$ cat src/rtl/xbar_pkg.sv
// Shared constants and helpers for the crossbar scheduler and its arbiters.
package xbar_pkg;

    localparam int         NUM_PORTS = 3;
    localparam logic [1:0] SEL_IDLE  = 2'd3;

    // Low bit of the 2-bit select field that drives output o.
    function automatic int unsigned sel_field(input int unsigned o);
        return 2 * o;
    endfunction

    // (p + k) mod 3 for p, k in 0..3; the result never takes the value 3.
    function automatic logic [1:0] wrap3(input logic [1:0] p, input logic [1:0] k);
        logic [2:0] s;
        s = {1'b0, p} + {1'b0, k};
        if (s >= 3'd3) s = s - 3'd3;
        if (s >= 3'd3) s = s - 3'd3;
        return s[1:0];
    endfunction

endpackage

$ cat src/rtl/rr_arb3.sv
// Three-request round-robin arbiter; the pointer marks the highest-priority request.
module rr_arb3
    import xbar_pkg::*;
(
    input  logic [2:0] req_i,
    input  logic [1:0] ptr_i,
    output logic [1:0] gnt_idx_o,
    output logic       gnt_vld_o
);

    logic [1:0] c0, c1, c2;

    assign c0 = wrap3(ptr_i, 2'd0);
    assign c1 = wrap3(ptr_i, 2'd1);
    assign c2 = wrap3(ptr_i, 2'd2);

    // Scan lowest priority first so the pointer's own candidate overwrites last.
    always_comb begin
        gnt_idx_o = SEL_IDLE;
        gnt_vld_o = 1'b0;
        if (req_i[c2]) begin
            gnt_idx_o = c2;
            gnt_vld_o = 1'b1;
        end
        if (req_i[c1]) begin
            gnt_idx_o = c1;
            gnt_vld_o = 1'b1;
        end
        if (req_i[c0]) begin
            gnt_idx_o = c0;
            gnt_vld_o = 1'b1;
        end
    end

endmodule

$ cat src/rtl/xbar_sched.sv
// Registered 3x3 crossbar scheduler: per-output round-robin arbitration feeding a
// single pipeline register, with global backpressure and a saturating drop counter.
module xbar_sched
    import xbar_pkg::*;
#(
    parameter int DW    = 8,
    parameter int CNT_W = 8
) (
    input  logic             clk,
    input  logic             rst,
    input  logic [2:0]       in_valid,
    input  logic [DW-1:0]    in_data0,
    input  logic [DW-1:0]    in_data1,
    input  logic [DW-1:0]    in_data2,
    input  logic [1:0]       in_dest0,
    input  logic [1:0]       in_dest1,
    input  logic [1:0]       in_dest2,
    output logic [2:0]       in_ready,
    input  logic             out_ready,
    output logic [DW-1:0]    xb_in0,
    output logic [DW-1:0]    xb_in1,
    output logic [DW-1:0]    xb_in2,
    output logic [5:0]       xb_select,
    output logic [2:0]       xb_valid,
    output logic [CNT_W-1:0] drop_cnt
);

    function automatic logic [CNT_W-1:0] sat_add(input logic [CNT_W-1:0] a,
                                                 input logic [1:0]       b);
        logic [CNT_W:0] s;
        s = {1'b0, a} + {{(CNT_W-1){1'b0}}, b};
        return s[CNT_W] ? {CNT_W{1'b1}} : s[CNT_W-1:0];
    endfunction

    logic [1:0]    dest     [NUM_PORTS];
    logic [DW-1:0] data     [NUM_PORTS];
    logic [2:0]    req      [NUM_PORTS];
    logic [1:0]    gnt_idx  [NUM_PORTS];
    logic [2:0]    gnt_vld;
    logic [2:0]    won;
    logic [2:0]    dest_bad;
    logic [1:0]    n_drop;
    logic          adv;

    logic [1:0]       rr_q     [NUM_PORTS];
    logic [1:0]       rr_d     [NUM_PORTS];
    logic [DW-1:0]    xb_in_q  [NUM_PORTS];
    logic [DW-1:0]    xb_in_d  [NUM_PORTS];
    logic [5:0]       sel_q, sel_d;
    logic [2:0]       vld_q, vld_d;
    logic [CNT_W-1:0] drop_q, drop_d;

    assign dest[0] = in_dest0;
    assign dest[1] = in_dest1;
    assign dest[2] = in_dest2;
    assign data[0] = in_data0;
    assign data[1] = in_data1;
    assign data[2] = in_data2;

    assign adv = out_ready & ~rst;

    always_comb begin
        for (int o = 0; o < NUM_PORTS; o++) begin
            req[o] = '0;
            for (int i = 0; i < NUM_PORTS; i++)
                req[o][i] = in_valid[i] & (dest[i] == 2'(o));
        end
    end

    for (genvar o = 0; o < NUM_PORTS; o++) begin : g_arb
        rr_arb3 u_arb (
            .req_i     (req[o]),
            .ptr_i     (rr_q[o]),
            .gnt_idx_o (gnt_idx[o]),
            .gnt_vld_o (gnt_vld[o])
        );
    end

    // A source names a single output, so it can be the winner of at most one arbiter.
    always_comb begin
        won      = '0;
        dest_bad = '0;
        for (int o = 0; o < NUM_PORTS; o++)
            if (gnt_vld[o]) won[gnt_idx[o]] = 1'b1;
        for (int i = 0; i < NUM_PORTS; i++)
            dest_bad[i] = (dest[i] == SEL_IDLE);
    end

    assign in_ready = adv ? (won | dest_bad) : 3'b000;
    assign n_drop   = {1'b0, in_valid[0] & dest_bad[0]}
                    + {1'b0, in_valid[1] & dest_bad[1]}
                    + {1'b0, in_valid[2] & dest_bad[2]};

    always_comb begin
        sel_d  = '0;
        vld_d  = gnt_vld;
        drop_d = sat_add(drop_q, n_drop);
        for (int i = 0; i < NUM_PORTS; i++) begin
            xb_in_d[i] = won[i] ? data[i] : '0;
            rr_d[i]    = gnt_vld[i] ? wrap3(gnt_idx[i], 2'd1) : rr_q[i];
            sel_d[sel_field(i) +: 2] = gnt_vld[i] ? gnt_idx[i] : SEL_IDLE;
        end
    end

    // Pipeline register: loads only when the consumer advances.
    always_ff @(posedge clk) begin
        if (rst) begin
            sel_q  <= 6'h3F;
            vld_q  <= '0;
            drop_q <= '0;
            for (int i = 0; i < NUM_PORTS; i++) begin
                xb_in_q[i] <= '0;
                rr_q[i]    <= '0;
            end
        end else if (adv) begin
            sel_q  <= sel_d;
            vld_q  <= vld_d;
            drop_q <= drop_d;
            for (int i = 0; i < NUM_PORTS; i++) begin
                xb_in_q[i] <= xb_in_d[i];
                rr_q[i]    <= rr_d[i];
            end
        end
    end

    assign xb_in0    = xb_in_q[0];
    assign xb_in1    = xb_in_q[1];
    assign xb_in2    = xb_in_q[2];
    assign xb_select = sel_q;
    assign xb_valid  = vld_q;
    assign drop_cnt  = drop_q;

endmodule

$ cat config.mk
export PLATFORM = ihp-sg13g2
export DESIGN_NAME = xbar_sched
export DESIGN_NICKNAME = d
export VERILOG_FILES = /design/src/rtl/xbar_pkg.sv /design/src/rtl/rr_arb3.sv /design/src/rtl/xbar_sched.sv
export SDC_FILE = /design/constraint.sdc
export NUM_CORES = 1
export LEC_CHECK = 0
export ABC_AREA = 0
export ABC_CLOCK_PERIOD_IN_PS = 1100
export BUFFER_PORTS_ARGS = -buffer_cell sg13g2_buf_4
export CAP_MARGIN = 20
export CELL_PAD_IN_SITES_DETAIL_PLACEMENT = 0
export CELL_PAD_IN_SITES_GLOBAL_PLACEMENT = 2
export CORE_ASPECT_RATIO = 1.2
export CORE_MARGIN = 22
export CORE_UTILIZATION = 30
export CTS_CLUSTER_DIAMETER = 100
export DETAILED_ROUTE_END_ITERATION = 8
export HOLD_SLACK_MARGIN = 0.03
export PLACE_DENSITY_LB_ADDON = 0.1
export REMOVE_ABC_BUFFERS = 1
export SKIP_CTS_REPAIR_TIMING = 1
export SYNTH_ARGS = -nofsm -noshare
export SYNTH_HDL_FRONTEND = slang
export SYNTH_SLANG_ARGS = --single-unit
$ cat constraint.sdc
create_clock -name clk -period 1.1 [get_ports clk]
set_input_delay 0.11 -clock clk [delete_from_list [all_inputs] [get_ports clk]]
set_output_delay 0.11 -clock clk [all_outputs]
set_load 0.005 [all_outputs]
==> run summary, run 1 <==
Status = complete, but fails checks
Violated checks = negative setup slack
Library cells used by synthesis = 29
TritonCTS clock tree = done
Max cap viols = 0
Avg Cell Area, Syn = 15.0 sq um
Die Area = 28,700 sq um
Std-Cell Rows = 36
DIE WIDTH = 158 um
Filler Cell Count = 980
Num CTS Buffers = 9
Fmax = 0.792 GHz
Register-to-register setup slack = -0.05 ns
Startpoint types = flop
Drt drc = 0
I/O Buffers = 79
Final TNS setup = -0.962 ns
Power Density = 483 nW/um^2
VDD IR max = 7.79 mV
DR WL/cell = 21.9 um
Hold WS = 0.0476 ns
Grt total ovfl = 0
#FFs+latches synth = 47
Post-DP HPWL = 9650 um
CP max FO = 5
Number of diodes = 0
Max-slew violations = 0
Vias in the first global route = 2,763
CTS Root Cell = buf_4
Gpl congestion = 0.493
Total number of vias = 2,823
Critical path type = flop to output port
Slew headroom = 0.912
PnR worst setup slack = -0.163 ns
Tap Cells = 0
Register area share after synthesis = 0.490
Crit end category = output port
Final Skew = 0.00604 ns
Die height = 181 um
Initial DRC Count = 135
Post-Syn Area = 4700 sq um
Layout Cells excl Fill = 546
CTS clk-pin slew, worst paths = 0.05 ns
Synth warn = 1
Final wirelength = 12,000 um
First-pass DRT Iterations = 4
Final Cycle Share = 1.15
First-pass GRT wire length = 17,500 um
Starting Density = 0.303
Sink Count = 47
DR vias/cell = 5.17
GRT Total Usage = 0.0556
Initial antenna violation count = 0
Area delta synth->final = 56.2%
Bufs on Longest Clock Path = 2
Nets = 583
Largest net degree at the start of global routing = 9
Synth Instances = 314
Type of the most critical hold path = input port to flop
CTS HTree Levels = 3
Final hold vios = 0
Critical Path RT = 0.99 ns
Final Critical Period = 1.26 ns
Worst-skew pair later-pin latency = 0.24 ns
I/O pins = 80
CP arrival = 1.15 ns
Worst Max-Slew Pin Slew = 0.220 ns
Post-DP Area = 6770 sq um
RSZ-0062 raised after global routing = true
# placed instances = 510
Total core area = 15,500 sq um
Antenna viol nets, final = 0
Final Cell Area = 7340 sq um
Leak = 545 nW
Share of cells above drive strength 1 = 0.238
Max-fanout violation count = 0
# setup viols final = 27
per-layer routing:
layer	GRT usage	share of wire	wire, um
Metal5	0	0	0
Metal4	0.00157	0.040	484
Metal2	0.134	0.51	6070
Metal3	0.0907	0.45	5420
kinds of logic after synthesis:
logic type / count (synthesis) / synth area share
XOR/XNOR: 3 / 0.00927
AO/OA/AOI/OAI: 89 / 0.195
flip-flops: 47 / 0.490
multiplexers: 2 / 0.00773
AND/OR/NAND/NOR: 133 / 0.246
buffers and inverters: 39 / 0.0498
other: 1 / 0.00155
layout by cell type, fill, tap and decap left out, types with 2 or more instances in the layout:
master	count
buf_4	91
buf_1	72
tiehi	47
o21ai_1	46
dfrbpq_1	40
nand2_1	39
inv_1	28
nor2_1	19
and2_1	16
dlygate4sd3_1	16
a21oi_1	14
buf_2	13
nand3_1	12
a21o_1	12
nor2b_1	9
nand2b_1	7
a21oi_2	7
a221oi_1	7
dfrbpq_2	7
nor3_1	6
nand3b_1	5
and3_1	4
a22oi_1	3
nand4_1	3
buf_8	3
nor4_2	2
inv_2	2
nor4_1	2
or3_1	2
nor3_2	2
xnor2_1	2
mux2_1	2
synthesized netlist by cell type:
master	count	area, sq um
nor3_1	8	72.6
buf_2	1	9.07
xnor2_1	2	29.0
and3_1	4	50.8
buf_1	9	65.3
a22oi_1	3	32.5
a221oi_1	7	102
nand2b_1	8	72.6
and4_1	1	14.5
a21o_1	12	152
a21oi_1	17	154
dfrbpq_1	47	2300
or2_1	1	9.07
inv_2	1	7.26
nand3_1	12	109
nor2b_1	10	90.7
nand4_1	3	32.7
o21ai_1	46	417
nor2_1	20	145
or3_1	2	25.4
a21oi_2	4	58.1
mux2_1	2	36.3
tiehi	1	7.26
nand2_1	39	283
xor2_1	1	14.5
and2_1	16	145
inv_1	28	152
nor4_1	4	43.5
nand3b_1	5	63.5
report_power, final:
group	switching, mW	total [mW]	internal (mW)
Sequential	0.0264	2.38	2.36
Clock	0.382	0.686	0.304
Combinational	0.210	0.470	0.260
Total	0.618	3.54	2.92
area by class of cell:
type | count | area, sq um | area share
clock inverters | 1 | 5.44 | 0.000742
tie cells | 47 | 341 | 0.0465
repair buffers | 186 | 2160 | 0.295
clock buffers | 9 | 131 | 0.0178
multi-input cells | 227 | 2220 | 0.302
flip-flops and latches | 47 | 2320 | 0.316
inverters | 29 | 161 | 0.0220
worst max-delay path, stage by stage (launching register included):
cell,delay (ns)
dfrbpq_2,0.21
nor2b_2,0.09
nor3_2,0.08
o21ai_1,0.09
a221oi_1,0.18
buf_1,0.12
a21oi_2,0.06
buf_4,0.08
state kept, by name, summed over array words and instances, names as in the netlist:
name       flops
xb_select      6
xb_in_q       24
rr_q           6
xb_valid       3
drop_cnt       8
stage by stage:
| stage | setup WS, ns | power [mW] | util |
|---|---|---|---|
| 6_report | -0.163 | 3.54 | 0.474 |
| 3_5_place_dp | -0.173 | 2.83 | 0.437 |
| 4_1_cts | -0.239 | 3.53 | 0.446 |
| 2_1_floorplan | -0.0613 | 2.56 | - |
| 3_3_place_gp | -0.177 | 2.83 | 0.437 |
| 5_1_grt | -0.265 | 3.70 | 0.474 |
path summary, 6_finish.rpt:
| kind | start | end | cells past startpoint |
|---|---|---|---|
| setup / recovery | rr_q[0][0] | in_ready[2] | 7 |
| hold / removal | in_data2[1] | xb_in_q[0][17] | 3 |
| setup reg to reg | rr_q[0][1] | xb_in_q[0][6] | 7 |
| hold reg to reg | xb_in_q[0][18] | xb_in_q[0][18] | 2 |
No activity file was read; power rests on OpenSTA's default activity.
==> run 2, diff against run 1 <==
- CORE_ASPECT_RATIO: 1.2 -> 1.75
==> run 2 against run 1 <==
- the run still ends with negative setup slack unresolved
- design area rose by 0.25%
- power increased by 10%
- sequential cell count unchanged
- critical endpoint unchanged
==> run summary, run 2 (synthesized netlist as in run 1, its figures left out) <==
Tap Cells = 0 (unchanged)
Commonest cells after routing, fill and taps aside = 88 x buf_1, 80 x buf_4, 47 x tiehi, 46 x o21ai_1, 41 x dfrbpq_1
Post-Route Utilization = 0.481 (+0.00703)
TritonCTS clock tree = done
Nets = 584 (+0.17%)
Slew headroom = 0.887 (-0.0250)
Worst Max-Slew Pin Slew = 0.282 ns (+0.0627 ns)
Critical Path RT = 0.99 ns (about the same)
Leak = 531 nW (-2.6%)
Crit end category = output port
Fmax = 0.826 GHz (+4.4%)
WL Metal2 = 6830 um (+12%)
Std-Cell Rows = 43 (+19%)
DR WL/cell = 23.0 um (+5.0%)
Max-fanout violation count = 0 (unchanged)
Antenna viol nets, final = 0 (unchanged)
Top sig layer = Metal5
Worst-skew pair later-pin latency = 0.18 ns (-0.06 ns)
Critical path type = flop to output port
DR vias/cell = 5.22 (+1.1%)
I/O pins = 80 (unchanged)
Worst Reg2Reg Path Length in Cells = 9 (+2)
Filler Cell Count = 978 (-0.20%)
Largest Register = xb_in_q
Final hold vios = 0 (unchanged)
Worst hold start = in_data0[2]
VDD IR max = 7.96 mV (+2.2%)
R2r startpoint = rr_q[0][1]
GRT Total Usage = 0.0600 (+0.00437)
Initial antenna violation count = 0 (unchanged)
Power Density = 531 nW/um^2 (+10%)
Final wirelength = 12,600 um (+5.2%)
Largest net degree at the start of global routing = 9 (unchanged)
Bufs on Longest Clock Path = 2 (unchanged)
Area delta synth->final = 56.5%
Vias in the first global route = 2,824 (+2.2%)
Max FFs per register = 24 (unchanged)
Share of cells above drive strength 1 = 0.239 (+0.00139)
CP top delay family = compound AO/OA/AOI/OAI gates
PnR worst setup slack = -0.110 ns (+0.0529 ns)
Worst path buffer plus inverter count = 2 (unchanged)
Violated checks = negative setup slack
Max cap viols = 0 (unchanged)
Initial DRC Count = 156 (+16%)
Sink Count = 47 (unchanged)
# setup viols final = 12 (-56%)
Drt drc = 0 (unchanged)
Total number of vias = 2,858 (+1.2%)
Final TNS setup = -0.869 ns (+0.0922 ns)
Startpoint types = flop
I/O Buffers = 79 (unchanged)
Type of the most critical hold path = input port to flop
First-pass GRT wire length = 18,900 um (+7.8%)
Number of diodes = 0 (unchanged)
Total core area = 15,300 sq um (-1.2%)
Slowest stage delay, CP = 0.20 ns (about the same)
CTS Root Cell = buf_8
Register-to-register setup slack = -0.09 ns (-0.04 ns)
Hold Path Stages = 3 (unchanged)
Pre-CTS setup slack = -0.211 ns (-0.0383 ns)
Max-slew violations = 0 (unchanged)
Layout Cells excl Fill = 547 (+0.18%)
CTS HTree Levels = 3 (unchanged)
CP max stage cell = dfrbpq_2
# placed instances = 519 (+1.8%)
RSZ-0062 raised after global routing = true
Post-DP HPWL = 10,200 um (+6.2%)
Final Cycle Share = 1.10 (-0.0481)
Endpoint, Worst Hold = xb_in_q[0][2]
Final Skew = 0.00457 ns (-0.00148 ns)
Worst-path cell chain = buf_1 > nor2b_1 > nor3_1 > o21ai_1 > a221oi_1 > a21oi_2 > buf_4
Grt total ovfl = 0 (unchanged)
Metal3 wire len = 5250 um (-3.1%)
CP arrival = 1.10 ns (-0.05 ns)
Starting Density = 0.307 (+0.00374)
Worst r2r dst = xb_in_q[0][17]
Most common cell after layout, fill and taps aside = buf_1
First-pass DRT Iterations = 4 (unchanged)
CTS clk-pin slew, worst paths = 0.03 ns (-0.02 ns)
Num CTS Buffers = 9 (unchanged)
Metal4 Wirelength = 514 um (+6.2%)
DIE WIDTH = 139 um (-12%)
Final Critical Period = 1.21 ns (-0.0529 ns)
Status = complete, but fails checks
Die Area = 29,000 sq um (+1.4%)
CP max FO = 4 (-1)
Final Cell Area = 7350 sq um (+0.25%)
Die height = 210 um (+16%)
Post-DP Area = 6830 sq um (+0.94%)
Gpl congestion = 0.555 (+13%)
## run 2: cell types whose count changed in the layout (fill, tap and decap cells not counted), moves of 2 or more
cell and change:
buf_1 +16, buf_2 -2, buf_4 -11, buf_8 +14, dlygate4sd3_1 -16
## run 2: worst max path at each step
stage                           start             end  slack, ns  depth (start not counted)
after floorplan           in_valid[1]     drop_cnt[4]      -0.06                          6
after global placement    in_valid[2]  xb_in_q[0][17]      -0.19                          7
after detailed placement  in_valid[2]  xb_in_q[0][18]      -0.21                          7
after CTS                  rr_q[0][5]     in_ready[0]      -0.23                          7
after global routing       rr_q[0][3]     in_ready[2]      -0.18                          7
final                      rr_q[0][1]     in_ready[2]      -0.11                          7
## run 2: metal layers
| layer | vias to the layer above | track usage |
|---|---|---|
| Metal1 | 1534 | - |
| Metal2 | 1263 | 0.158 |
| Metal3 | 59 | 0.0891 |
| Metal4 | 2 | 0.000956 |
| Metal5 | - | 0 |
## run 2: cell type report
cell class	count	area, sq um	area share
clock buffer	9	212	0.0289
tie	47	341	0.0464
inverter	29	165	0.0225
multi-input combinational	227	2230	0.303
sequential	47	2310	0.315
timing repair buffer	187	2090	0.284
clock inverter	1	5.44	0.000740
## run 2: report_power, final
group          switching [mW]  internal, mW  total, mW
clock                   0.451         0.604       1.06
sequential             0.0250          2.37       2.39
combinational           0.213         0.247      0.459
## run 2: tightest hold or removal path: stages
cell,delay [ns]
buf_4,0.06
inv_1,0.03
o21ai_1,0.05
## run 2: through the flow
stage	total power, mW	hold slack (ns)
3_3_place_gp	2.83	0.275
2_1_floorplan	2.56	0.163
5_1_grt	4.07	0.0946
3_5_place_dp	2.84	0.281
4_1_cts	3.92	0.0901
6_report	3.91	0.103
==> run 3, diff against run 2 <==
==> constraint.sdc (replaced) <==
create_clock -name clk -period 1.1 [get_ports clk]
set_input_delay 0.22 -clock clk [delete_from_list [all_inputs] [get_ports clk]]
set_output_delay 0.22 -clock clk [all_outputs]
set_load 0.005 [all_outputs]
==> run 3 against run 2 <==
- the flow still finishes with violations (negative setup slack)
- global-route usage down 0.055 points
- clock skew down 0.0015 ns
- non-clock buffer count down 7
- power up 0.51%
- cell count down 1.3%
- die area unchanged
- routed wire length about the same
- design area up 2.3%
- first-iteration DRC count up 5.8%
- core utilization up 1.1 points
- sequential share of layout area down 0.73 points
- critical path type is now input port to output port
- critical endpoint is now in_ready[0]
==> run summary, run 3 (synthesized netlist as in run 1, its figures left out) <==
Status = complete, but fails checks
Violated checks = negative setup slack
Share of cells above drive strength 1 = 0.263 (+0.0235)
TritonCTS clock tree = done
Slowest stage delay, CP = 0.17 ns (-0.03 ns)
CP arrival = 1.13 ns (+0.03 ns)
DIE WIDTH = 139 um (unchanged)
Sink Count = 47 (unchanged)
Top sig layer = Metal4
Max cap viols = 0 (unchanged)
Area delta synth->final = 60.1%
Initial DRC Count = 165 (+5.8%)
Worst Max-Slew Pin Slew = 0.230 ns (-0.0528 ns)
Largest Register = xb_in_q
Most common cell after layout, fill and taps aside = buf_4
# setup viols final = 35 (+23)
Metal3 wire len = 4980 um (-5.2%)
Hold Path Stages = 3 (unchanged)
Power Density = 522 nW/um^2 (-1.7%)
Slew headroom = 0.908 (+0.0211)
Worst hold start = in_data0[2]
I/O Buffers = 79 (unchanged)
Num CTS Buffers = 9 (unchanged)
WL Metal2 = 7200 um (+5.5%)
Worst Reg2Reg Path Length in Cells = 9 (unchanged)
Register-to-register setup slack = -0.04 ns (+0.05 ns)
Tap Cells = 0 (unchanged)
Largest net degree at the start of global routing = 9 (unchanged)
Max-fanout violation count = 0 (unchanged)
Drt drc = 0 (unchanged)
CP max stage cell = o21ai_1
Crit end category = output port
RSZ-0062 raised after global routing = true
Metal4 Wirelength = 415 um (-19%)
Final Skew = 0.00302 ns (-0.00154 ns)
Pwr Total = 3.93 mW (+0.51%)
Std-Cell Rows = 43 (unchanged)
Max-slew violations = 0 (unchanged)
Critical path type = input port to output port
Initial antenna violation count = 0 (unchanged)
Die height = 210 um (unchanged)
Worst r2r dst = xb_in_q[0][16]
PnR worst setup slack = -0.250 ns (-0.140 ns)
CTS clk-pin slew, worst paths = 0.03 ns (about the same)
Number of diodes = 0 (unchanged)
GRT Total Usage = 0.0594 (-0.000552)
Fmax = 0.741 GHz (-10%)
First-pass GRT wire length = 18,700 um (-1.2%)
First-pass DRT Iterations = 4 (unchanged)
Worst-path cell chain = buf_16 > buf_8 > nor2b_2 > nand3_1 > o21ai_1 > nor3_2 > nor3_2 > nor2_2 > buf_8
DR WL/cell = 23.3 um (+1.3%)
Starting Density = 0.307 (unchanged)
Leak = 526 nW (-1.1%)
Final Critical Period = 1.35 ns (+0.140 ns)
Post-Route Utilization = 0.492 (+0.0110)
Critical Path RT = 0.88 ns (-0.11 ns)
Vias in the first global route = 2,805 (-0.67%)
Final wirelength = 12,600 um (about the same)
CP max FO = 6 (+2)
Worst-skew pair later-pin latency = 0.18 ns (about the same)
Bufs on Longest Clock Path = 2 (unchanged)
CTS HTree Levels = 3 (unchanged)
Total number of vias = 2,764 (-3.3%)
DR vias/cell = 5.12 (-2.0%)
Final hold vios = 0 (unchanged)
Endpoint, Worst Hold = xb_in_q[0][2]
Gpl congestion = 0.549 (-1.0%)
Die Area = 29,000 sq um (unchanged)
Max FFs per register = 24 (unchanged)
Final Cycle Share = 1.23 (+0.127)
I/O pins = 80 (unchanged)
Commonest cells after routing, fill and taps aside = 79 x buf_4, 75 x buf_1, 47 x tiehi, 46 x o21ai_1, 42 x dfrbpq_1
Startpoint types = input port
CTS Root Cell = buf_8
Type of the most critical hold path = input port to flop
Grt total ovfl = 0 (unchanged)
Total core area = 15,300 sq um (unchanged)
Antenna viol nets, final = 0 (unchanged)
R2r startpoint = rr_q[0][3]
Nets = 577 (-1.2%)
Post-DP HPWL = 10,200 um (-0.31%)
VDD IR max = 5.55 mV (-30%)
run 3: per-stage QoR:
| stage | instances | instance area, sq um | setup slack, ns | setup TNS [ns] | hold slack (ns) |
|---|---|---|---|---|---|
| after global placement | 521 | 6900 | -0.392 | -12.63 | 0.276 |
| after global routing | 540 | 7520 | -0.327 | -4.28 | 0.187 |
| after CTS | 531 | 7120 | -0.377 | -4.76 | 0.201 |
| after floorplan | 350 | 4960 | -0.171 | -1.57 | 0.270 |
| after detailed placement | 521 | 6900 | -0.373 | -12.66 | 0.280 |
| final | 540 | 7520 | -0.250 | -2.48 | 0.213 |
run 3: layout make-up:
cell class | count | area [sq um]
Clock inverter | 1 | 5.44
Tie cell | 47 | 341
Inverter | 29 | 161
Multi-Input combinational cell | 227 | 2260
Sequential cell | 47 | 2310
Timing Repair Buffer | 180 | 2230
Clock buffer | 9 | 212
Fill cell | 971 | 7770
run 3: report_power, final:
part | total (mW) | switching, mW | internal [mW]
Clock | 1.04 | 0.437 | 0.604
Sequential | 2.39 | 0.0280 | 2.37
Combinational | 0.491 | 0.216 | 0.275
Total | 3.93 | 0.680 | 3.24
run 3: worst max-delay path, delay by kind of cell:
| kind | cells | cell delay (ns) |
|---|---|---|
| simple gates | 5 | 0.56 |
| compound gates | 1 | 0.17 |
| buf+inv | 3 | 0.19 |
run 3: worst max path at each step:
stage | start | endpoint | slack, ns | cells past startpoint
after CTS | in_valid[2] | in_ready[1] | -0.38 | 9
after detailed placement | in_valid[2] | in_ready[1] | -0.37 | 9
final | in_valid[2] | in_ready[0] | -0.25 | 9
after floorplan | in_valid[1] | drop_cnt[4] | -0.17 | 6
after global routing | in_dest2[1] | in_ready[0] | -0.33 | 10
after global placement | in_valid[2] | in_ready[1] | -0.39 | 9
run 3: routing by layer:
layer / global-route usage / vias up
Metal5: 0 / -
Metal4: 0.00319 / 0
Metal3: 0.0845 / 39
Metal2: 0.159 / 1208
Metal1: - / 1517
